The PDK used here is IHP SG13G2 with a modified .lib file: the timing, capacitance and power values were changed, while the .lef, .gds and wire RC files are unchanged. All results below are for the modified .lib, and differ from what the original PDK gives.

===== config.mk =====
export PLATFORM = ihp-sg13g2
export DESIGN_NAME = fpu_ss_xif_arbiter
export DESIGN_NICKNAME = d
export VERILOG_FILES = /design/src/rtl/fpu_ss_xif_arbiter.sv
export SDC_FILE = /design/constraint.sdc
export NUM_CORES = 1
export LEC_CHECK = 0
export BUFFER_PORTS_ARGS = -buffer_cell sg13g2_buf_4
export CORE_AREA = 20 20 336 339
export DETAILED_ROUTE_END_ITERATION = 6
export DIE_AREA = 0 0 356 359
export LIB_FILES = /design/modified/sg13g2_stdcell_typ_1p20V_25C.lib
export PLACE_DENSITY_LB_ADDON = 0.25
export SETUP_SLACK_MARGIN = 0.05
export SYNTH_ARGS = -nofsm -noshare
export SYNTH_HDL_FRONTEND = slang
export SYNTH_SLANG_ARGS = --single-unit

===== constraint.sdc =====
create_clock -name clk_i -period 5.8 [get_ports clk_i]
set_clock_uncertainty 0.15 [all_clocks]
set_input_delay 0.58 -clock clk_i [delete_from_list [all_inputs] [get_ports clk_i]]
set_output_delay 0.58 -clock clk_i [all_outputs]
set_load 0.005 [all_outputs]

===== src/rtl/fpu_ss_xif_arbiter.sv =====
// N-core CORE-V-XIF front end for a shared fpu_ss: round-robin issue arbitration,
// core-ID to internal-tag renaming through a free list, and result routing back to cores.
module fpu_ss_xif_arbiter #(
    parameter int NB_CORES   = 8,
    parameter int ID_WIDTH   = 4,
    parameter int TAG_DEPTH  = 4,
    parameter int DATA_WIDTH = 32,
    localparam int TAG_WIDTH = $clog2(TAG_DEPTH)
) (
    input  logic                             clk_i,
    input  logic                             rst_ni,

    input  logic [NB_CORES-1:0]              core_issue_valid_i,
    output logic [NB_CORES-1:0]              core_issue_ready_o,
    input  logic [NB_CORES*32-1:0]           core_issue_instr_i,
    input  logic [NB_CORES*ID_WIDTH-1:0]     core_issue_id_i,
    input  logic [NB_CORES*2*DATA_WIDTH-1:0] core_issue_rs_i,
    output logic [NB_CORES-1:0]              core_issue_accept_o,

    output logic                             fpu_issue_valid_o,
    input  logic                             fpu_issue_ready_i,
    output logic [31:0]                      fpu_issue_instr_o,
    output logic [TAG_WIDTH-1:0]             fpu_issue_id_o,
    output logic [2*DATA_WIDTH-1:0]          fpu_issue_rs_o,
    input  logic                             fpu_issue_accept_i,

    input  logic                             fpu_result_valid_i,
    output logic                             fpu_result_ready_o,
    input  logic [TAG_WIDTH-1:0]             fpu_result_id_i,
    input  logic [DATA_WIDTH-1:0]            fpu_result_data_i,
    input  logic [4:0]                       fpu_result_rd_i,
    input  logic                             fpu_result_we_i,

    output logic [NB_CORES-1:0]              core_result_valid_o,
    input  logic [NB_CORES-1:0]              core_result_ready_i,
    output logic [ID_WIDTH-1:0]              core_result_id_o,
    output logic [DATA_WIDTH-1:0]            core_result_data_o,
    output logic [4:0]                       core_result_rd_o,
    output logic                             core_result_we_o,

    output logic [TAG_WIDTH:0]               outstanding_o,
    output logic                             err_o
);

    localparam int CORE_WIDTH = (NB_CORES > 1) ? $clog2(NB_CORES) : 1;

    logic [CORE_WIDTH-1:0] rr_q;
    logic                  lock_q;
    logic [CORE_WIDTH-1:0] lock_core_q;
    logic [TAG_DEPTH-1:0]  tag_valid_q;
    logic [CORE_WIDTH-1:0] tag_core_q [TAG_DEPTH];
    logic [ID_WIDTH-1:0]   tag_id_q   [TAG_DEPTH];
    logic [TAG_WIDTH:0]    outstanding_q;
    logic                  err_q;

    logic [TAG_WIDTH-1:0]  free_tag;
    logic                  table_full;
    logic [CORE_WIDTH-1:0] grant;
    logic [CORE_WIDTH-1:0] rr_next;
    logic                  any_req;
    logic                  issue_valid;
    logic                  issue_hs;
    logic                  alloc;
    logic                  entry_valid;
    logic [CORE_WIDTH-1:0] entry_core;
    logic                  release_tag;
    logic                  bad_result;

    // Lowest free entry; the descending scan lets the smallest index win.
    always_comb begin
        free_tag = '0;
        for (int t = TAG_DEPTH - 1; t >= 0; t--) begin
            if (!tag_valid_q[t]) begin
                free_tag = TAG_WIDTH'(t);
            end
        end
    end

    assign table_full = &tag_valid_q;

    // A locked grant overrides the round-robin search so outputs stay stable until the handshake.
    always_comb begin
        grant   = rr_q;
        any_req = 1'b0;
        if (lock_q) begin
            grant   = lock_core_q;
            any_req = core_issue_valid_i[lock_core_q];
        end else begin
            for (int i = NB_CORES - 1; i >= 0; i--) begin
                automatic int                    idx;
                automatic logic [CORE_WIDTH-1:0] cand;
                idx = int'(rr_q) + i;
                if (idx >= NB_CORES) begin
                    idx = idx - NB_CORES;
                end
                cand = CORE_WIDTH'(idx);
                if (core_issue_valid_i[cand]) begin
                    grant   = cand;
                    any_req = 1'b1;
                end
            end
        end
    end

    assign issue_valid       = any_req & ~table_full;
    assign issue_hs          = issue_valid & fpu_issue_ready_i;
    assign alloc             = issue_hs & fpu_issue_accept_i;
    assign rr_next           = (grant == CORE_WIDTH'(NB_CORES - 1)) ? '0 : grant + 1'b1;

    assign fpu_issue_valid_o = issue_valid;
    assign fpu_issue_instr_o = core_issue_instr_i[grant*32 +: 32];
    assign fpu_issue_rs_o    = core_issue_rs_i[grant*2*DATA_WIDTH +: 2*DATA_WIDTH];
    assign fpu_issue_id_o    = free_tag;

    always_comb begin
        core_issue_ready_o  = '0;
        core_issue_accept_o = '0;
        if (issue_valid) begin
            core_issue_ready_o[grant]  = fpu_issue_ready_i;
            core_issue_accept_o[grant] = fpu_issue_accept_i;
        end
    end

    assign entry_valid = tag_valid_q[fpu_result_id_i];
    assign entry_core  = tag_core_q[fpu_result_id_i];

    // Results for unallocated tags are swallowed so a stale tag can never stall the FPU.
    always_comb begin
        core_result_valid_o = '0;
        fpu_result_ready_o  = 1'b1;
        if (entry_valid) begin
            core_result_valid_o[entry_core] = fpu_result_valid_i;
            fpu_result_ready_o              = core_result_ready_i[entry_core];
        end
    end

    assign release_tag        = fpu_result_valid_i & entry_valid & core_result_ready_i[entry_core];
    assign bad_result         = fpu_result_valid_i & ~entry_valid;

    assign core_result_id_o   = tag_id_q[fpu_result_id_i];
    assign core_result_data_o = fpu_result_data_i;
    assign core_result_rd_o   = fpu_result_rd_i;
    assign core_result_we_o   = fpu_result_we_i;
    assign outstanding_o      = outstanding_q;
    assign err_o              = err_q;

    // Allocation and release always target different entries, so both may land in one cycle.
    always_ff @(posedge clk_i or negedge rst_ni) begin
        if (!rst_ni) begin
            rr_q          <= '0;
            lock_q        <= 1'b0;
            lock_core_q   <= '0;
            tag_valid_q   <= '0;
            outstanding_q <= '0;
            err_q         <= 1'b0;
            for (int t = 0; t < TAG_DEPTH; t++) begin
                tag_core_q[t] <= '0;
                tag_id_q[t]   <= '0;
            end
        end else begin
            if (issue_hs) begin
                rr_q   <= rr_next;
                lock_q <= 1'b0;
            end else if (issue_valid) begin
                lock_q      <= 1'b1;
                lock_core_q <= grant;
            end
            if (alloc) begin
                tag_valid_q[free_tag] <= 1'b1;
                tag_core_q[free_tag]  <= grant;
                tag_id_q[free_tag]    <= core_issue_id_i[grant*ID_WIDTH +: ID_WIDTH];
            end
            if (release_tag) begin
                tag_valid_q[fpu_result_id_i] <= 1'b0;
            end
            if (alloc && !release_tag) begin
                outstanding_q <= outstanding_q + (TAG_WIDTH+1)'(1);
            end else if (!alloc && release_tag) begin
                outstanding_q <= outstanding_q - (TAG_WIDTH+1)'(1);
            end
            if (bad_result) begin
                err_q <= 1'b1;
            end
        end
    end

endmodule

===== ihp-sg13g2_excerpts/config.mk =====
# Some lines of ihp-sg13g2/config.mk
# A value set with ?= is a default, which the design's own settings replace.
export DONT_USE_CELLS += \
sg13g2_lgcp_1 \
sg13g2_sighold \
sg13g2_slgcp_1 \
sg13g2_dfrbp_2
export CORE_MARGIN ?= 17.5
export PLACE_DENSITY ?= 0.65
export MIN_ROUTING_LAYER    ?= Metal2
export MAX_ROUTING_LAYER    ?= Metal5

===== ihp-sg13g2_excerpts/tech.lef =====
# Some lines of ihp-sg13g2/lef/sg13g2_tech.lef
LAYER Metal1
  TYPE ROUTING ;
  DIRECTION HORIZONTAL ;
  PITCH 0.42 ;
  WIDTH 0.16 ;
END Metal1
LAYER Metal2
  TYPE ROUTING ;
  DIRECTION VERTICAL ;
  PITCH 0.48 ;
  WIDTH 0.20 ;
END Metal2
LAYER Metal3
  TYPE ROUTING ;
  DIRECTION HORIZONTAL ;
  PITCH 0.42 ;
  WIDTH 0.20 ;
END Metal3
LAYER Metal4
  TYPE ROUTING ;
  DIRECTION VERTICAL ;
  PITCH 0.48 ;
  WIDTH 0.20 ;
END Metal4
LAYER Metal5
  TYPE ROUTING ;
  DIRECTION HORIZONTAL ;
  PITCH 0.42 ;
  WIDTH 0.20 ;
END Metal5
# Some lines of ihp-sg13g2/lef/sg13g2_stdcell.lef
SITE CoreSite
  CLASS CORE ;
  SIZE 0.48 BY 3.78 ;
END CoreSite

===== ihp-sg13g2_excerpts/setRC.tcl =====
# Some lines of ihp-sg13g2/setRC.tcl
# Resistance in kohm and capacitance in pF, per um of wire. Final timing uses extracted values instead.
set_layer_rc -layer Metal2 -resistance 2.53519E-03 -capacitance 1.69121E-04
set_layer_rc -layer Metal3 -resistance 1.54329E-03 -capacitance 1.82832E-04
set_layer_rc -layer Metal4 -resistance 6.31424E-04 -capacitance 1.66454E-04
set_layer_rc -layer Metal5 -resistance 6.84051E-04 -capacitance 8.57431E-05
set_wire_rc -signal -resistance 2.07259E-03 -capacitance 1.73072E-04
set_wire_rc -clock -resistance 2.48603E-03 -capacitance 1.44812E-04

===== ihp-sg13g2_excerpts/modified/cells.lib =====
/* modified .lib (not the original values) */
/* An excerpt, not the whole library; the values are the modified ones that the flow read. It holds,
   for a selection of cell families, the type with the most instances after synthesis of run 1. It
   also covers part of the worst setup path after synthesis of run 1. Some of that path's arcs have
   their delay table, with only the index points near the path's slews and loads. Where several
   tables fit an arc's edges, the slowest sets its delay; tables that set no delay on this path are
   left out. Further tables are examples, with their first few index points only. Everything else is
   left out. */
/* /design/modified/sg13g2_stdcell_typ_1p20V_25C.lib (modified) */
library (sg13g2_stdcell_typ_1p20V_25C) {
  delay_model : table_lookup;
  capacitive_load_unit (1,pf);
  leakage_power_unit : "1pW";
  time_unit : "1ns";
  voltage_unit : "1V";
  nom_voltage : 1.2;
  power_lut_template (POWER_7x7ds1) {
    variable_1 : input_transition_time;
    variable_2 : total_output_net_capacitance;
  }
  lu_table_template (TIMING_DELAY_7x7ds1) {
    variable_1 : input_net_transition;
    variable_2 : total_output_net_capacitance;
  }
  power_lut_template (passive_POWER_7x1ds1) {
    variable_1 : input_transition_time;
  }
  cell (sg13g2_a221oi_1) {
    area : 14.5152;
    pin (Y) {
      direction : "output";
      function : "!((A1*A2)+(B1*B2)+C1)";
      timing () {
        related_pin : "A2";
        timing_sense : negative_unate;
        timing_type : combinational;
        when : "(A1 * B1 * !B2 * !C1)";
        cell_rise (TIMING_DELAY_7x7ds1) {
          index_1 ("0.0186, 0.0966");
          index_2 ("0.001, 0.0234");
          values ( \
            "0.115062, 0.308731", \
            "0.144421, 0.339309" \
          );
        }
      }
    }
    pin (A1) {
      direction : "input";
      capacitance : 0.00213592;
      rise_capacitance : 0.0021177;
      fall_capacitance : 0.00215413;
    }
    pin (A2) {
      direction : "input";
      capacitance : 0.00216178;
      rise_capacitance : 0.00219655;
      fall_capacitance : 0.00212702;
    }
    pin (B1) {
      direction : "input";
      capacitance : 0.00210566;
      rise_capacitance : 0.00209967;
      fall_capacitance : 0.00211165;
    }
    pin (B2) {
      direction : "input";
      capacitance : 0.00217482;
      rise_capacitance : 0.00222138;
      fall_capacitance : 0.00212828;
    }
    pin (C1) {
      direction : "input";
      capacitance : 0.00205625;
      rise_capacitance : 0.00211203;
      fall_capacitance : 0.00200047;
    }
  }
  cell (sg13g2_a22oi_1) {
    area : 10.8486;
    cell_leakage_power : 130.533;
    pin (Y) {
      direction : "output";
      function : "!((A1*A2)+(B1*B2))";
      internal_power () {
        related_pin : "B2";
        rise_power (POWER_7x7ds1) {
          index_1 ("0.0186, 0.0966");
          index_2 ("0.001, 0.0234");
          values ( \
            "0.00267612, 0.00292882", \
            "0.00240226, 0.00269498" \
          );
        }
      }
    }
    pin (A1) {
      direction : "input";
      capacitance : 0.0022346;
      rise_capacitance : 0.00221801;
      fall_capacitance : 0.00225119;
    }
    pin (A2) {
      direction : "input";
      capacitance : 0.0022289;
      rise_capacitance : 0.00226588;
      fall_capacitance : 0.00219192;
    }
    pin (B1) {
      direction : "input";
      capacitance : 0.00218727;
      rise_capacitance : 0.00228604;
      fall_capacitance : 0.0020885;
    }
    pin (B2) {
      direction : "input";
      capacitance : 0.00217108;
      rise_capacitance : 0.00221673;
      fall_capacitance : 0.00212544;
    }
  }
  cell (sg13g2_and2_1) {
    area : 9.072;
    cell_leakage_power : 141.738;
    pin (X) {
      direction : "output";
      function : "(A*B)";
      timing () {
        related_pin : "B";
        timing_sense : positive_unate;
        timing_type : combinational;
        cell_rise (TIMING_DELAY_7x7ds1) {
          index_1 ("0.0186, 0.0966, 0.174");
          index_2 ("0.001, 0.0234");
          values ( \
            "0.0581088, 0.11456", \
            "0.0834612, 0.140559", \
            "0.100745, 0.158826" \
          );
        }
      }
    }
    pin (A) {
      direction : "input";
      capacitance : 0.00231373;
      rise_capacitance : 0.00231538;
      fall_capacitance : 0.00231207;
    }
    pin (B) {
      direction : "input";
      capacitance : 0.00230787;
      rise_capacitance : 0.00235644;
      fall_capacitance : 0.00225929;
    }
  }
  cell (sg13g2_buf_1) {
    area : 7.2576;
    cell_leakage_power : 114.73;
    pin (X) {
      direction : "output";
      function : "A";
      timing () {
        related_pin : "A";
        timing_sense : positive_unate;
        timing_type : combinational;
        cell_rise (TIMING_DELAY_7x7ds1) {
          index_1 ("0.0186, 0.0966, 0.174");
          index_2 ("0.001, 0.0234");
          values ( \
            "0.0462218, 0.107243", \
            "0.0771661, 0.138782", \
            "0.0965228, 0.158824" \
          );
        }
      }
    }
    pin (A) {
      direction : "input";
      capacitance : 0.00203705;
      rise_capacitance : 0.00206346;
      fall_capacitance : 0.00201065;
    }
  }
  cell (sg13g2_dfrbpq_1) {
    area : 48.9888;
    cell_leakage_power : 765.774;
    pin (Q) {
      direction : "output";
      function : "IQ";
      timing () {
        related_pin : "CLK";
        timing_sense : non_unate;
        timing_type : rising_edge;
        cell_rise (TIMING_DELAY_7x7ds1) {
          index_1 ("0.0186, 0.0966");
          index_2 ("0.001, 0.0234, 0.039");
          values ( \
            "0.104729, 0.148443, 0.177464", \
            "0.129902, 0.174, 0.2031" \
          );
        }
      }
    }
    pin (CLK) {
      direction : "input";
      capacitance : 0.00193878;
      rise_capacitance : 0.00207854;
      fall_capacitance : 0.00177571;
      internal_power () {
        rise_power (passive_POWER_7x1ds1) {
          index_1 ("0.0186, 0.0966, 0.174");
          values ( \
            "0.0106049, 0.0102341, 0.0102594" \
          );
        }
      }
    }
    pin (D) {
      direction : "input";
      capacitance : 0.000993734;
      rise_capacitance : 0.000986671;
      fall_capacitance : 0.0010008;
    }
    pin (RESET_B) {
      direction : "input";
      capacitance : 0.00356066;
      rise_capacitance : 0.00356761;
      fall_capacitance : 0.00355487;
    }
    ff (IQ,IQN) {
      clear : "RESET_B'";
      clocked_on : "CLK";
      next_state : "D";
    }
  }
  cell (sg13g2_inv_1) {
    area : 5.4432;
    cell_leakage_power : 100.175;
    pin (Y) {
      direction : "output";
      function : "!(A)";
      timing () {
        related_pin : "A";
        timing_sense : negative_unate;
        timing_type : combinational;
        cell_rise (TIMING_DELAY_7x7ds1) {
          index_1 ("0.0186, 0.0966, 0.174");
          index_2 ("0.001, 0.0234");
          values ( \
            "0.0135727, 0.056032", \
            "0.02629, 0.0840701", \
            "0.0326431, 0.10628" \
          );
        }
      }
    }
    pin (A) {
      direction : "input";
      capacitance : 0.00237998;
      rise_capacitance : 0.00242294;
      fall_capacitance : 0.00233704;
    }
  }
  cell (sg13g2_mux2_1) {
    area : 18.144;
    cell_leakage_power : 347.338;
    pin (X) {
      direction : "output";
      function : "(!S*A0)+(S*A1)";
      internal_power () {
        related_pin : "S";
        rise_power (POWER_7x7ds1) {
          index_1 ("0.0186, 0.0966");
          index_2 ("0.001, 0.0234");
          values ( \
            "0.00689835, 0.0071876", \
            "0.00682893, 0.00710351" \
          );
        }
      }
    }
    pin (A0) {
      direction : "input";
      capacitance : 0.00236347;
      rise_capacitance : 0.00239956;
      fall_capacitance : 0.00232737;
    }
    pin (A1) {
      direction : "input";
      capacitance : 0.00245192;
      rise_capacitance : 0.00248787;
      fall_capacitance : 0.00241597;
    }
    pin (S) {
      direction : "input";
      capacitance : 0.00429276;
      rise_capacitance : 0.0043321;
      fall_capacitance : 0.00425343;
    }
  }
  cell (sg13g2_mux4_1) {
    area : 38.1024;
    pin (X) {
      direction : "output";
      function : "(A0*(!S0*!S1))+(A1*(S0*!S1))+(A2*(!S0*S1))+(A3*(S0*S1))";
      timing () {
        related_pin : "A1";
        timing_sense : positive_unate;
        timing_type : combinational;
        cell_rise (TIMING_DELAY_7x7ds1) {
          index_1 ("0.0186, 0.0966");
          index_2 ("0.001, 0.0234");
          values ( \
            "0.169057, 0.26979", \
            "0.214084, 0.315168" \
          );
        }
      }
    }
    pin (A0) {
      direction : "input";
      capacitance : 0.00236504;
      rise_capacitance : 0.002402;
      fall_capacitance : 0.00232808;
    }
    pin (A1) {
      direction : "input";
      capacitance : 0.00234578;
      rise_capacitance : 0.00238047;
      fall_capacitance : 0.0023111;
    }
    pin (A2) {
      direction : "input";
      capacitance : 0.00236389;
      rise_capacitance : 0.00239938;
      fall_capacitance : 0.0023284;
    }
    pin (A3) {
      direction : "input";
      capacitance : 0.00241639;
      rise_capacitance : 0.00245088;
      fall_capacitance : 0.00238189;
    }
    pin (S0) {
      direction : "input";
      capacitance : 0.00701146;
      rise_capacitance : 0.00835606;
      fall_capacitance : 0.00566687;
    }
    pin (S1) {
      direction : "input";
      capacitance : 0.00426534;
      rise_capacitance : 0.0043123;
      fall_capacitance : 0.00421838;
    }
  }
  cell (sg13g2_nand2_1) {
    area : 7.2576;
    cell_leakage_power : 106.432;
    pin (Y) {
      direction : "output";
      function : "!(A*B)";
      timing () {
        related_pin : "A";
        timing_sense : negative_unate;
        timing_type : combinational;
        cell_rise (TIMING_DELAY_7x7ds1) {
          index_1 ("0.0186, 0.0966, 0.174");
          index_2 ("0.001, 0.0234, 0.039");
          values ( \
            "0.0186288, 0.0712254, 0.106679", \
            "0.0358386, 0.106201, 0.142919", \
            "0.044427, 0.133913, 0.175016" \
          );
        }
      }
    }
    pin (A) {
      direction : "input";
      capacitance : 0.00227988;
      rise_capacitance : 0.00231284;
      fall_capacitance : 0.00224693;
    }
    pin (B) {
      direction : "input";
      capacitance : 0.00235271;
      rise_capacitance : 0.00244586;
      fall_capacitance : 0.00225956;
    }
  }
  cell (sg13g2_nor2_1) {
    area : 7.2576;
    cell_leakage_power : 86.2404;
    pin (Y) {
      direction : "output";
      function : "!(A+B)";
      timing () {
        related_pin : "B";
        timing_sense : negative_unate;
        timing_type : combinational;
        cell_fall (TIMING_DELAY_7x7ds1) {
          index_1 ("0.0966, 0.174");
          index_2 ("0.001, 0.0234");
          values ( \
            "0.0457883, 0.126968", \
            "0.0578162, 0.163406" \
          );
        }
      }
    }
    pin (A) {
      direction : "input";
      capacitance : 0.00297987;
      rise_capacitance : 0.00295194;
      fall_capacitance : 0.0030078;
    }
    pin (B) {
      direction : "input";
      capacitance : 0.00286068;
      rise_capacitance : 0.00293291;
      fall_capacitance : 0.00278843;
    }
  }
  cell (sg13g2_o21ai_1) {
    area : 9.072;
    cell_leakage_power : 127.906;
    pin (Y) {
      direction : "output";
      function : "!((A1+A2)*B1)";
      timing () {
        related_pin : "A1";
        timing_sense : negative_unate;
        timing_type : combinational;
        cell_rise (TIMING_DELAY_7x7ds1) {
          index_1 ("0.0186, 0.0966, 0.174");
          index_2 ("0.001, 0.0234, 0.039");
          values ( \
            "0.0581521, 0.194555, 0.287956", \
            "0.082953, 0.222748, 0.316395", \
            "0.0990791, 0.246876, 0.340865" \
          );
        }
      }
    }
    pin (A1) {
      direction : "input";
      capacitance : 0.00320297;
      rise_capacitance : 0.00329097;
      fall_capacitance : 0.00311497;
    }
    pin (A2) {
      direction : "input";
      capacitance : 0.00317357;
      rise_capacitance : 0.00335116;
      fall_capacitance : 0.00299598;
    }
    pin (B1) {
      direction : "input";
      capacitance : 0.00304915;
      rise_capacitance : 0.00313464;
      fall_capacitance : 0.00296366;
    }
  }
  cell (sg13g2_or2_1) {
    area : 9.072;
    cell_leakage_power : 116.044;
    pin (X) {
      direction : "output";
      function : "(A+B)";
      timing () {
        related_pin : "A";
        timing_sense : positive_unate;
        timing_type : combinational;
        cell_rise (TIMING_DELAY_7x7ds1) {
          index_1 ("0.0186, 0.0966");
          index_2 ("0.001, 0.0234, 0.039");
          values ( \
            "0.038893, 0.0844153, 0.114384", \
            "0.064536, 0.110419, 0.140425" \
          );
        }
      }
    }
    pin (A) {
      direction : "input";
      capacitance : 0.00244406;
      rise_capacitance : 0.00243471;
      fall_capacitance : 0.00245341;
    }
    pin (B) {
      direction : "input";
      capacitance : 0.00227415;
      rise_capacitance : 0.00232547;
      fall_capacitance : 0.00222282;
    }
  }
  cell (sg13g2_xor2_1) {
    area : 14.5152;
    cell_leakage_power : 308.644;
    pin (X) {
      direction : "output";
      function : "(A^B)";
      timing () {
        related_pin : "A";
        timing_sense : non_unate;
        timing_type : combinational;
        cell_rise (TIMING_DELAY_7x7ds1) {
          index_1 ("0.0186, 0.0966");
          index_2 ("0.001, 0.0234");
          values ( \
            "0.0540281, 0.175414", \
            "0.0803524, 0.205866" \
          );
        }
      }
    }
    pin (A) {
      direction : "input";
      capacitance : 0.00430895;
      rise_capacitance : 0.00436024;
      fall_capacitance : 0.00425766;
    }
    pin (B) {
      direction : "input";
      capacitance : 0.00385171;
      rise_capacitance : 0.00391258;
      fall_capacitance : 0.00379084;
    }
  }
}

(results with the modified .lib)
# [Yosys cells after proc, flatten, opt, wreduce, memory -nomap -nowiden]
# Cells that the tools add are included.
[totals] ff_bits=43 elab_cells=185 output_inout_bits=170
[op_classes] shifts=3 mux=91 n_bitwise=17 n_lt_le_gt_ge=28 reduce_logical=13 n_eq_ne=1 add_sub_neg=18
[ops] operator="indexed part select 512 x 10 -> 64 bit" n=1
[ops] operator="indexed part select 256 x 9 -> 32 bit" n=1
[ops] operator="two-way mux 3 bit" n=31
[ops] operator="< comparator 3 x 4 -> 1 bit (second input constant)" n=11
[ops] operator="indexed part select 32 x 6 -> 4 bit" n=1
[ops] operator="binary-select mux 1 bit (select 3 bit)" n=10
[ops] operator="greater-or-equal comparator 4 bit (second input constant)" n=7
[ops] operator="two-way mux 1 bit" n=27
[ops] operator="subtractor 3 x 1 -> 3 bit (second input constant)" n=9
[ops] operator="AND 8 bit" n=3
[ops] operator="two-way mux 8 bit" n=3
[ops] operator="two-way mux 4 bit" n=5
[ops] operator="adder 3 x 3 -> 4 bit (second input constant)" n=4
[ops] operator="bitwise mux 16 bit" n=1
[ops] operator="bitwise mux 12 bit" n=1
[ops] operator="adder 3 x 2 -> 4 bit (second input constant)" n=2
[ops] operator="binary-select mux 4 bit (select 2 bit)" n=1
[ops] operator="demux 4 bit (select 2 bit)" n=1
[ops] operator="two-way mux 2 bit" n=4
[ops] operator="logical AND 1 bit" n=7
[ops] operator="adder 3 x 1 -> 3 bit (second input constant)" n=2
[ops] operator="AND 1 bit" n=6
[ops] operator="binary-select mux 3 bit (select 2 bit)" n=1
[ops] operator="demux 1 bit (select 3 bit)" n=2
[ops] operator="other kinds (20)" n=30

# [Depth between registers and ports, before layout]
# Gate-level depths: netlist of run 1.
[logic_depth] ltp_word=22 depth_mapped=19 ltp_nobuf=10

# [Worst setup path after synthesis of run 1]
# Ideal clock, no wire load.
[synth_path] path_kind="input-to-output" from="in core_issue_valid_i[5]" to="out fpu_issue_instr_o[22]" arrival_ps=2226 path_stages=13 t_required_ps=5070 slack_ps=2844 cell_sequence="buf_1 buf_2 mux4_1 mux2_1 a221oi_1 nor2_1 a21oi_1 and2_1 buf_4 buf_16 buf_4 mux4_1 mux2_1"
[synth_between] elab_chain_len=12 elab_cells_between_ends=26
[synth_lines] element="start, declared" line_no="13" source="input logic [NB_CORES-1:0] core_issue_valid_i,"
[synth_lines] element="binary-select mux 1 bit (select 3 bit)" line_no="97" source="if (core_issue_valid_i[cand]) begin"
[synth_lines] element="two-way mux 1 bit (not written as such)" line_no="97"
[synth_lines] element="two-way mux 3 bit (7 in series)" line_no="97"
[synth_lines] element="two-way mux 3 bit *" line_no="97"
[synth_lines] element="two-way mux 3 bit *" line_no="85" source="if (lock_q) begin"
[synth_lines] element="indexed part select 256 x 9 -> 32 bit *" line_no="111" source="assign fpu_issue_instr_o = core_issue_instr_i[grant*32 +: 32];"
[synth_lines] element="end, declared" line_no="22" source="output logic [31:0] fpu_issue_instr_o,"
# Mark *: on every way between the ends. The rest lies on a longest branch, timed or not. The select of a mux whose other input is x is not followed.

# [Worst setup path after layout of run 1]
[layout_path] from="reg rr_q[0]" to="out fpu_issue_instr_o[24]"
[layout_between] elab_chain_len=16 elab_cells_between_ends=65
[layout_lines] element="start, declared" line_no="47" source="logic [CORE_WIDTH-1:0] rr_q;"
[layout_lines] element="start signal, assigned" line_no="162" source="rr_q <= rr_next;"
[layout_lines] element="adder 3 x 3 -> 4 bit" line_no="92" source="idx = int'(rr_q) + i;"
[layout_lines] element="greater-or-equal comparator 4 bit or subtractor 3 x 1 -> 3 bit (tied branches)" line_no="93, 94"
[layout_lines] element="two-way mux 3 bit" line_no="93" source="if (idx >= NB_CORES) begin"
[layout_lines] element="two-way mux 3 bit" line_no="85"
[layout_lines] element="binary-select mux 1 bit (select 3 bit)" line_no="97"
[layout_lines] element="two-way mux 1 bit (not written as such)" line_no="97"
[layout_lines] element="two-way mux 3 bit (7 in series)" line_no="97"
[layout_lines] element="two-way mux 3 bit *" line_no="97"
[layout_lines] element="two-way mux 3 bit *" line_no="85"
[layout_lines] element="indexed part select 256 x 9 -> 32 bit *" line_no="111"
# Marked as above.

# [Use of the excerpt's cells after synthesis of run 1]
[synth_cells_by_type] cell_type="mux2_1" n=198 total_area_um2=3592.5
[synth_cells_by_type] cell_type="mux4_1" n=103 total_area_um2=3924.5
[synth_cells_by_type] cell_type="a22oi_1" n=99 total_area_um2=1074.0
[synth_cells_by_type] cell_type="a221oi_1" n=83 total_area_um2=1204.8
[synth_cells_by_type] cell_type="o21ai_1" n=82 total_area_um2=743.9
[synth_cells_by_type] cell_type="buf_1" n=79 total_area_um2=573.4
[synth_cells_by_type] cell_type="nor2_1" n=52 total_area_um2=377.4
[synth_cells_by_type] cell_type="dfrbpq_1" n=43 total_area_um2=2106.5
[synth_cells_by_type] cell_type="nand2_1" n=38 total_area_um2=275.8
[synth_cells_by_type] cell_type="or2_1" n=17 total_area_um2=154.2
[synth_cells_by_type] cell_type="and2_1" n=13 total_area_um2=117.9
[synth_cells_by_type] cell_type="inv_1" n=13 total_area_um2=70.8
[synth_cells_by_type] cell_type="xor2_1" n=4 total_area_um2=58.1
[synth_cells_by_type] cell_type="types not in the excerpt (21)" n=253 total_area_um2=2986.5
[synth_cells_by_type] cell_type="all cells" n=1077 total_area_um2=17260.3

# [Cell delays on the worst setup path before layout of run 1]
# Ideal clock, no wire load.
[synth_launch] path_kind="input-to-output" input_arrival_ns=0.5800
[synth_arcs] cell_type="buf_1" arc="A to X" edge_in_out="rise to rise" input_slew_ns=0.0000 output_load_pF=0.0073 arc_delay_ns=0.0559
[synth_arcs] cell_type="buf_2" arc="A to X" edge_in_out="rise to rise" input_slew_ns=0.0364 output_load_pF=0.0253 arc_delay_ns=0.0948
[synth_arcs] cell_type="mux4_1" arc="A1 to X" edge_in_out="rise to rise" input_slew_ns=0.0582 output_load_pF=0.0043 arc_delay_ns=0.2069
[synth_arcs] cell_type="mux2_1" arc="S to X" edge_in_out="rise to fall" input_slew_ns=0.0513 output_load_pF=0.0021 arc_delay_ns=0.1980
[synth_arcs] cell_type="a221oi_1" arc="A2 to Y" edge_in_out="fall to rise" input_slew_ns=0.0421 output_load_pF=0.0029 arc_delay_ns=0.1406
[synth_arcs] cell_type="nor2_1" arc="B to Y" edge_in_out="rise to fall" input_slew_ns=0.1057 output_load_pF=0.0020 arc_delay_ns=0.0510
[synth_arcs] cell_type="a21oi_1" arc="B1 to Y" edge_in_out="fall to rise" input_slew_ns=0.0352 output_load_pF=0.0048 arc_delay_ns=0.0708
[synth_arcs] cell_type="and2_1" arc="B to X" edge_in_out="rise to rise" input_slew_ns=0.0670 output_load_pF=0.0035 arc_delay_ns=0.0801
[synth_arcs] cell_type="buf_4" arc="A to X" edge_in_out="rise to rise" input_slew_ns=0.0240 output_load_pF=0.0366 arc_delay_ns=0.0957
[synth_arcs] cell_type="buf_16" arc="A to X" edge_in_out="rise to rise" input_slew_ns=0.0494 output_load_pF=0.0383 arc_delay_ns=0.0728
[synth_arcs] cell_type="buf_4" arc="A to X" edge_in_out="rise to rise" input_slew_ns=0.0231 output_load_pF=0.0783 arc_delay_ns=0.1269
[synth_arcs] cell_type="mux4_1" arc="S0 to X" edge_in_out="rise to fall" input_slew_ns=0.0861 output_load_pF=0.0024 arc_delay_ns=0.2974
[synth_arcs] cell_type="mux2_1" arc="A1 to X" edge_in_out="fall to fall" input_slew_ns=0.0468 output_load_pF=0.0050 arc_delay_ns=0.1548
[synth_capture] arrival_ns=2.2259 t_required_ns=5.0700 slack_ns=2.8441

(results with the modified .lib)
==> results of run 1 <==
## final cells by class
cell class / instances / share of cell area
multi-input cells: 827 / 0.423
flip-flops and latches: 43 / 0.0685
repair buffers: 1125 / 0.491
inverters: 14 / 0.00254
clock buffers: 14 / 0.0145
## cell families (layout without fill, tap and decap cells)
group / count (synthesis) / in the layout / synth area share
and+or+nand+nor: 193 / 193 / 0.0978
muxes: 301 / 301 / 0.436
xor gates and xnor gates: 6 / 6 / 0.00505
buffers and inverters: 207 / 1153 / 0.124
DFF: 43 / 43 / 0.122
AOI/OAI and AO/OA: 327 / 327 / 0.215
## critical path, stage by stage, from the launching register on
cell	delay [ns]
dfrbpq_1	0.14
buf_1	0.14
buf_1	0.16
buf_1	0.21
mux2_1	0.29
mux4_1	0.30
a21o_1	0.14
a221oi_1	0.13
nand3b_1	0.09
and2_1	0.14
buf_1	0.23
buf_1	0.28
buf_1	0.22
buf_1	0.23
buf_1	0.24
buf_1	0.23
mux2_1	0.26
a22oi_1	0.10
o21ai_1	0.07
or2_1	0.14
buf_4	0.09
## metal layers
metal   wire, um  share of wire  vias to the layer above
Metal4      5390          0.042                        8
Metal1         -              -                     6245
Metal3     65700           0.51                      492
Metal5        52        0.00040                        -
Metal2     57300           0.45                     6848
## final timing paths
| check | startpoint | endpoint | depth (start not counted) |
|---|---|---|---|
| min reg2reg | tag_core_q[11] | tag_core_q[11] | 2 |
| min in group asynchronous | rst_ni | tag_core_q[2] | 1 |
| min | tag_core_q[11] | tag_core_q[11] | 2 |
| max reg2reg | rr_q[0] | tag_id_q[13] | 15 |
| max in group asynchronous | rst_ni | tag_id_q[2] | 5 |
| max | rr_q[0] | fpu_issue_instr_o[24] | 20 |
## stage by stage
step,setup WS [ns],cell area (um2),hold slack [ns],util
floorplan,2.84,17300,0.0281,-
global placement,1.19,30300,0.0357,0.306
detailed placement,1.11,30300,0.0383,0.306
CTS,1.05,30700,0.0450,0.310
global route,0.770,30700,0.0583,0.310
finish,1.07,30700,0.0447,0.310
## state kept, by name (all words and copies together), names as in the netlist
signal	cells
tag_core_q	12
tag_id_q	16
lock_q	1
err_o	1
lock_core_q	3
rr_q	3
tag_valid_q	4
outstanding_o	3
## layout by cell type (no fill, tap or decap), types with 2 or more instances in the layout
master / instances
buf_4: 954
mux2_1: 198
buf_1: 172
mux4_1: 103
a22oi_1: 99
a221oi_1: 83
o21ai_1: 82
nor2_1: 52
dfrbpq_1: 43
nand2_1: 38
a21o_1: 34
a21oi_1: 29
or2_1: 17
nor3_1: 14
and2_1: 13
inv_1: 13
nor2b_1: 13
nand2b_1: 11
nor4_1: 10
buf_16: 9
and3_1: 8
xor2_1: 4
nor2_2: 4
buf_2: 4
nand3b_1: 3
nand4_1: 3
nor3_2: 2
nand3_1: 2
xnor2_1: 2
==> out/results.ini, run 1 <==
[final_layout]
fillers = 6603
antenna_cells = 0
area_growth_pct = 78.0
regArea_um2 = 2110
multiInputGateArea_um2 = 13000
nNetsFinal = 2881
finalNonFillerCells = 2023
drive_gt1_frac = 0.481

[routing]
wl_per_cell_um = 63.5
drtAntennaViolNets = 0
drtIter0Drc = 1080
drtPass1Iterations = 5
vias = 13600
via_per_inst = 6.72
wl_mm = 128
drcViolationCount = 0

[hold_path]
hold_path.class = reg2reg

[clock_network]
cts_root_buffer = buf_16
cts_buffers = 9
cts_htree_levels = 3
clock-sinks = 43
cts.repair.resized = 0
cts_buffer_depth = 2
cts_tree = built
cts.clk_slew.worst_paths_ns = 0.02
hold_buffers = 0
clkLatencyLatePin_ns = 0.15
post-cts-setup-buffers = 0

[worst_setup_path]
worstSetupEndpointType = output port
critical_path_required_ns = 5.07
crit_type = reg2out
cp_max_fo = 8
worstSetupStartpointType = flop
critPathArrivalTime_ns = 4.00
reg2reg_slack_ns = 2.10

[global_route]
grt_max_degree = 9
grt_usage = 0.125
grt_first_pass_wirelength_mm = 163
overflow = 0
grt_busiest_layer = Metal2
antenna_found_initial = 0
metal2_usage = 0.270
grtUsagemetal3 = 0.229
grt_pass1_vias = 14400
metal4_usage = 0.00684

[floorplanning]
row_count = 83
boundaryPins = 1031
die_x_um = 356
fp.dieH_um = 359
well_tap_count = 0
die-area_um2 = 128000
initial_core_util = 0.174
coreArea_um2 = 99100

[outcome]
status = complete, no violations

[timing]
hold_viol = 0
setup-violations-final = 0
max_clock_freq_ghz = 0.212
finalSetupTns_ns = 0
fin_crit_ns = 4.73
worstMarginPinSlew_ns = 0.814
rsz0062_at_grt = no
period_share = 0.815
drv_slew = 0
slew_headroom = 0.675
drv_fanout = 0

[yosys]
yosysSeqAreaShare = 0.122
syn_nets = 1938
syn-cell-area_um2 = 17300
synth.top_cell.area_share = 0.227
synth.distinct_cells = 34
ys_ff_latch = 43
netlist_top_cells_count = mux2_1, mux4_1, a22oi_1
synth_most_common_cell = mux2_1
synth_area_leaders = mux4_1, mux2_1, dfrbpq_1, a221oi_1, a22oi_1
yosys_warnings = 1
synth.avg_cell_area_um2 = 16.0
yosysTopAreaCell = mux4_1
synth-main-ff-cell = dfrbpq_1
netlist_instances = 1077

[placement]
io_buffers = 954
dp_hpwl_mm = 117
place_inst = 2009
place.gp.congestion = 0.741

[job]
cap_violations = 0

Power of run 1 is left out: the tool's default activity adds up to more than one toggle a clock period on the data nets, which glitch-free logic cannot reach.
==> run 2, diff against run 1 <==
--- a/config.mk
+++ b/config.mk
@@ -6,9 +6,9 @@
 export NUM_CORES = 1
 export LEC_CHECK = 0
 export BUFFER_PORTS_ARGS = -buffer_cell sg13g2_buf_4
-export CORE_AREA = 20 20 336 339
+export CORE_AREA = 20 20 332 335
 export DETAILED_ROUTE_END_ITERATION = 6
-export DIE_AREA = 0 0 356 359
+export DIE_AREA = 0 0 352 355
 export LIB_FILES = /design/modified/sg13g2_stdcell_typ_1p20V_25C.lib
 export PLACE_DENSITY_LB_ADDON = 0.25
 export SETUP_SLACK_MARGIN = 0.05
==> constraint.sdc (replaced) <==
create_clock -name clk_i -period 4.4 [get_ports clk_i]
set_clock_uncertainty 0.15 [all_clocks]
set_input_delay 0.44 -clock clk_i [delete_from_list [all_inputs] [get_ports clk_i]]
set_output_delay 0.44 -clock clk_i [all_outputs]
set_load 0.005 [all_outputs]
(results with the modified .lib)
==> out/results.ini, run 2 (synthesis gave the netlist of run 1 again) <==
[outcome]
status = complete, no violations

[worst_setup_path]
critical_path_required_ns = 3.81
reg2reg_depth = 15
reg2reg_from = rr_q[2]
reg2reg_to = tag_id_q[0]
critPathArrivalTime_ns = 3.42
worstSetupStartpointType = flop
reg2reg_slack_ns = 1.12
crit_start = rr_q[2]
worstSetupEndpointType = output port
cp_max_fo = 7
crit_type = reg2out
crit_end = fpu_issue_instr_o[6]

[timing]
finalSetupTns_ns = 0
max_clock_freq_ghz = 0.249
hold_viol = 0
drv_slew = 0
drv_fanout = 0
fin_crit_ns = 4.01
period_share = 0.912
rsz0062_at_grt = no
setup-violations-final = 0
worstMarginPinSlew_ns = 0.860
slew_headroom = 0.657

[final_layout]
nNetsFinal = 2892
area_growth_pct = 78.8
largest_register = tag_id_q
fillers = 6420
mostFrequentLayoutCell = buf_4
antenna_cells = 0
layout_common_cells = buf_4, mux2_1, buf_1
regArea_um2 = 2110
reg_top3 = tag_id_q x16, tag_core_q x12, tag_valid_q x4
largest_reg_flops = 16
drive_gt1_frac = 0.486
multiInputGateArea_um2 = 13000

[clock_network]
cts.repair.resized = 0
cts_htree_levels = 3
cts_root_buffer = buf_16
cts_buffers = 9
clock-sinks = 43
hold_buffers = 0
clkLatencyLatePin_ns = 0.14
post-cts-setup-buffers = 0
cts_buffer_depth = 2
cts.clk_slew.worst_paths_ns = 0.02
cts_tree = built

[routing]
via_per_inst = 6.85
wl_metal4_mm = 6.59
vias = 13900
drcViolationCount = 0
wl_metal3_mm = 66.0
drtAntennaViolNets = 0
drtIter0Drc = 1192
drtPass1Iterations = 5
wl_per_cell_um = 65.5
wl_mm = 133
metal2Wirelength_mm = 60.0

[hold_path]
hold_path.class = reg2reg

[job]
cap_violations = 0

[floorplanning]
boundaryPins = 1031
initial_core_util = 0.179
row_count = 82
well_tap_count = 0
fp.dieH_um = 355
die-area_um2 = 125000
die_x_um = 352
coreArea_um2 = 96600

[placement]
place.gp.congestion = 0.803
io_buffers = 954
dp_hpwl_mm = 122

[global_route]
grt_first_pass_wirelength_mm = 168
grt_max_degree = 9
overflow = 0
grt_pass1_vias = 14400
antenna_found_initial = 0
grt_usage = 0.133

==> run 2: cell count changes in the layout (fill, tap and decap cells not counted), sizes merged <==
| cell | before | now |
|---|---|---|
| buf | 1139 | 1150 |
==> run 2: routing by layer <==
layer / share of wire / vias up / GRT usage
Metal5: 0.0055 / - / 0.00233
Metal4: 0.049 / 26 / 0.00941
Metal3: 0.50 / 607 / 0.235
Metal2: 0.45 / 7033 / 0.289
Metal1: - / 6265 / -
==> run 2: worst min path at each step <==
| stage | start | end | cells past startpoint | slack (ns) |
|---|---|---|---|---|
| final | outstanding_o[2] | outstanding_o[2] | 1 | 0.04 |
| after global routing | outstanding_o[2] | outstanding_o[2] | 1 | 0.05 |
| after CTS | outstanding_o[2] | outstanding_o[2] | 1 | 0.04 |
| after detailed placement | outstanding_o[2] | outstanding_o[2] | 1 | 0.03 |
| after global placement | outstanding_o[2] | outstanding_o[2] | 1 | 0.04 |
| after floorplan | tag_core_q[10] | tag_core_q[10] | 2 | 0.03 |
==> run 2: through the flow <==
step / hold WS [ns] / setup WS, ns / utilization / instance area, um2 / std cells
after floorplan: 0.0281 / 1.72 / - / 17300 / 1077
after global placement: 0.0355 / 0.641 / 0.315 / 30400 / 2020
after detailed placement: 0.0345 / 0.519 / 0.315 / 30400 / 2020
after CTS: 0.0380 / 0.399 / 0.320 / 30900 / 2034
after global routing: 0.0497 / 0.178 / 0.320 / 30900 / 2034
final: 0.0366 / 0.387 / 0.320 / 30900 / 2034
==> run 2: final cells by class <==
class	instances	share of cell area
inverter	14	0.00253
multi-input combinational	827	0.422
clock buffer	14	0.0144
sequential	43	0.0683
timing repair buffer	1136	0.493
==> run 2: worst max-delay path, stage by stage (launching register included) <==
cell and delay (ns):
dfrbpq_1 0.14, buf_1 0.12, buf_1 0.17, buf_1 0.18
mux4_1 0.35, mux2_1 0.18, a221oi_1 0.15, nor2_1 0.06
a21oi_1 0.10, nand2_1 0.26, buf_1 0.24, nor3_1 0.66
buf_2 0.29, a22oi_1 0.14, o21ai_1 0.07, or2_1 0.08
buf_4 0.09
Power of run 2 is left out for the same reason.
==> run 3, diff against run 2 <==
--- a/config.mk
+++ b/config.mk
@@ -5,10 +5,11 @@
 export SDC_FILE = /design/constraint.sdc
 export NUM_CORES = 1
 export LEC_CHECK = 0
+export ABC_AREA = 1
 export BUFFER_PORTS_ARGS = -buffer_cell sg13g2_buf_4
-export CORE_AREA = 20 20 332 335
+export CORE_AREA = 20 20 333 336
 export DETAILED_ROUTE_END_ITERATION = 6
-export DIE_AREA = 0 0 352 355
+export DIE_AREA = 0 0 353 356
 export LIB_FILES = /design/modified/sg13g2_stdcell_typ_1p20V_25C.lib
 export PLACE_DENSITY_LB_ADDON = 0.25
 export SETUP_SLACK_MARGIN = 0.05
(results with the modified .lib)
==> out/results.ini, run 3 <==
[yosys]
synth.avg_cell_area_um2 = 9.64
yosys_warnings = 1
synth_area_leaders = nand2_1, dfrbpq_1, nand4_1, nand3_1, buf_8
synth-xor-area-share = 0.00489
synth_comb_area_leader = simple AND/OR/NAND/NOR gates
yosysSeqAreaShare = 0.118
netlist_instances = 1847
netlist_top_cells_count = nand2_1, nand4_1, nand3_1
syn_nets = 2708
syn-cell-area_um2 = 17800
ys_ff_latch = 43
synth_compound_area_frac = 0.0510
synth.distinct_cells = 26
synthSimpleGateAreaFrac = 0.636
synth_most_common_cell = nand2_1
synth.top_cell.area_share = 0.359
synth-main-ff-cell = dfrbpq_1
synthMuxAreaShare = 0
yosysTopAreaCell = nand2_1

[routing]
wl_per_cell_um = 45.9
drtIter0Drc = 1173
wl_metal4_mm = 6.63
metal2Wirelength_mm = 53.6
via_per_inst = 5.81
drtPass1Iterations = 5
drcViolationCount = 0
wl_metal3_mm = 67.9
vias = 16300
drtAntennaViolNets = 0
wl_mm = 129

[global_route]
grt_pass1_vias = 16900
grt_first_pass_wirelength_mm = 169
grt_max_degree = 9
antenna_found_initial = 1
overflow = 0
grt_usage = 0.129

[final_layout]
antenna_cells = 0
layout_common_cells = buf_4, nand2_1, nand4_1
largest_register = tag_id_q
area_growth_pct = 72.9
mostFrequentLayoutCell = buf_4
reg_top3 = tag_id_q x16, tag_core_q x12, tag_valid_q x4
drive_gt1_frac = 0.366
largest_reg_flops = 16
fillers = 6798
nNetsFinal = 3662

[clock_network]
cts_buffers = 9
cts_buffer_depth = 2
clock-sinks = 43
cts.repair.resized = 0
post-cts-setup-buffers = 0
hold_buffers = 0
cts_root_buffer = buf_16
cts_htree_levels = 3
clkLatencyLatePin_ns = 0.15
cts_tree = built
cts.clk_slew.worst_paths_ns = 0.02

[hold_path]
hold_path.class = reg2reg
hold_path_depth = 1
hp-start = outstanding_o[2]
hold-path-endpoint = outstanding_o[2]

[timing]
worstMarginPinSlew_ns = 0.344
slew_headroom = 0.863
fin_crit_ns = 3.28
drv_fanout = 0
finalSetupTns_ns = 0
max_clock_freq_ghz = 0.305
rsz0062_at_grt = no
period_share = 0.746
setup-violations-final = 0
hold_viol = 0
drv_slew = 0

[floorplanning]
die-area_um2 = 126000
row_count = 82
well_tap_count = 0
initial_core_util = 0.184
die_x_um = 353
coreArea_um2 = 96900
fp.dieH_um = 356
boundaryPins = 1031

[placement]
io_buffers = 954
place.gp.congestion = 0.758
dp_hpwl_mm = 119

[worst_setup_path]
cp_max_fo = 8
worstSetupStartpointType = flop
critPathArrivalTime_ns = 2.69
crit_type = reg2out
crit_start = rr_q[1]
reg2reg_slack_ns = 1.82
critical_path_required_ns = 3.81
reg2reg_to = tag_id_q[13]
reg2reg_depth = 23
reg2reg_from = rr_q[1]
worstSetupEndpointType = output port

[outcome]
status = complete, no violations

[job]
cap_violations = 0

==> run 3: cell types whose count changed in the layout (fill, tap and decap cells not counted), moves of 39 or more <==
cell,change
nand4_1,+167
inv_1,+117
a22oi_1,-99
a221oi_1,-83
nand2_2,+39
nand3_1,+149
or2_1,+51
nand2_1,+843
mux2_1,-198
mux4_1,-103
==> run 3: cell type report <==
type | instances | area (um2) | area share
clock buffers | 14 | 445 | 0.0144
inverters | 151 | 913 | 0.0297
multi-input cells | 1484 | 12300 | 0.400
flip-flops and latches | 43 | 2110 | 0.0685
repair buffers | 1112 | 15000 | 0.487
==> run 3: stage by stage <==
| step | hold slack (ns) | worst slack [ns] | cell area, um2 | instances | utilization |
|---|---|---|---|---|---|
| finish | 0.0436 | 1.12 | 30800 | 2804 | 0.318 |
| global route | 0.0528 | 0.847 | 30800 | 2804 | 0.318 |
| CTS | 0.0438 | 1.10 | 30800 | 2804 | 0.318 |
| detailed placement | 0.0393 | 1.16 | 30300 | 2790 | 0.313 |
| global placement | 0.0382 | 1.15 | 30300 | 2790 | 0.313 |
| floorplan | 0.0312 | 2.27 | 17800 | 1847 | - |
==> run 3: worst max path at each step <==
stage	cells past startpoint	to
after floorplan	26	fpu_issue_rs_o[51]
after global placement	27	fpu_issue_rs_o[19]
after detailed placement	27	fpu_issue_rs_o[19]
after CTS	22	fpu_issue_instr_o[20]
after global routing	27	fpu_issue_rs_o[19]
final	24	fpu_issue_instr_o[7]
==> run 3: metal layers <==
layer	GRT usage	vias to the layer above	share of wire
Metal3	0.243	603	0.53
Metal5	0.00156	-	0.0037
Metal2	0.261	7870	0.42
Metal1	-	7794	-
Metal4	0.0123	34	0.052
==> run 3: worst max-delay path, cell delays in order, from the launching register on <==
cell and delay [ns]:
dfrbpq_1 0.19, buf_1 0.18, xor2_1 0.17, nand3_1 0.13, nand2_2 0.06, inv_2 0.03, nand2_2 0.03, nand2_2 0.03
nand2_2 0.02, nand2_2 0.03, nand4_1 0.04, nand3_1 0.07, nand2_2 0.07, nand3_1 0.12, inv_2 0.08, buf_1 0.13
buf_1 0.19, buf_1 0.18, buf_1 0.16, buf_1 0.21, buf_1 0.16, nand3_1 0.07, nand4_1 0.04, or2_1 0.06
buf_4 0.08
==> run 3: logic make-up (layout without fill, tap and decap cells) <==
| logic type | count (synthesis) | after routing |
|---|---|---|
| flip-flops | 43 | 43 |
| buffers and inverters | 320 | 1277 |
| AND/OR/NAND/NOR | 1382 | 1382 |
| AO/OA/AOI/OAI | 96 | 96 |
| XOR/XNOR | 6 | 6 |
Power of run 3 is left out for the same reason.
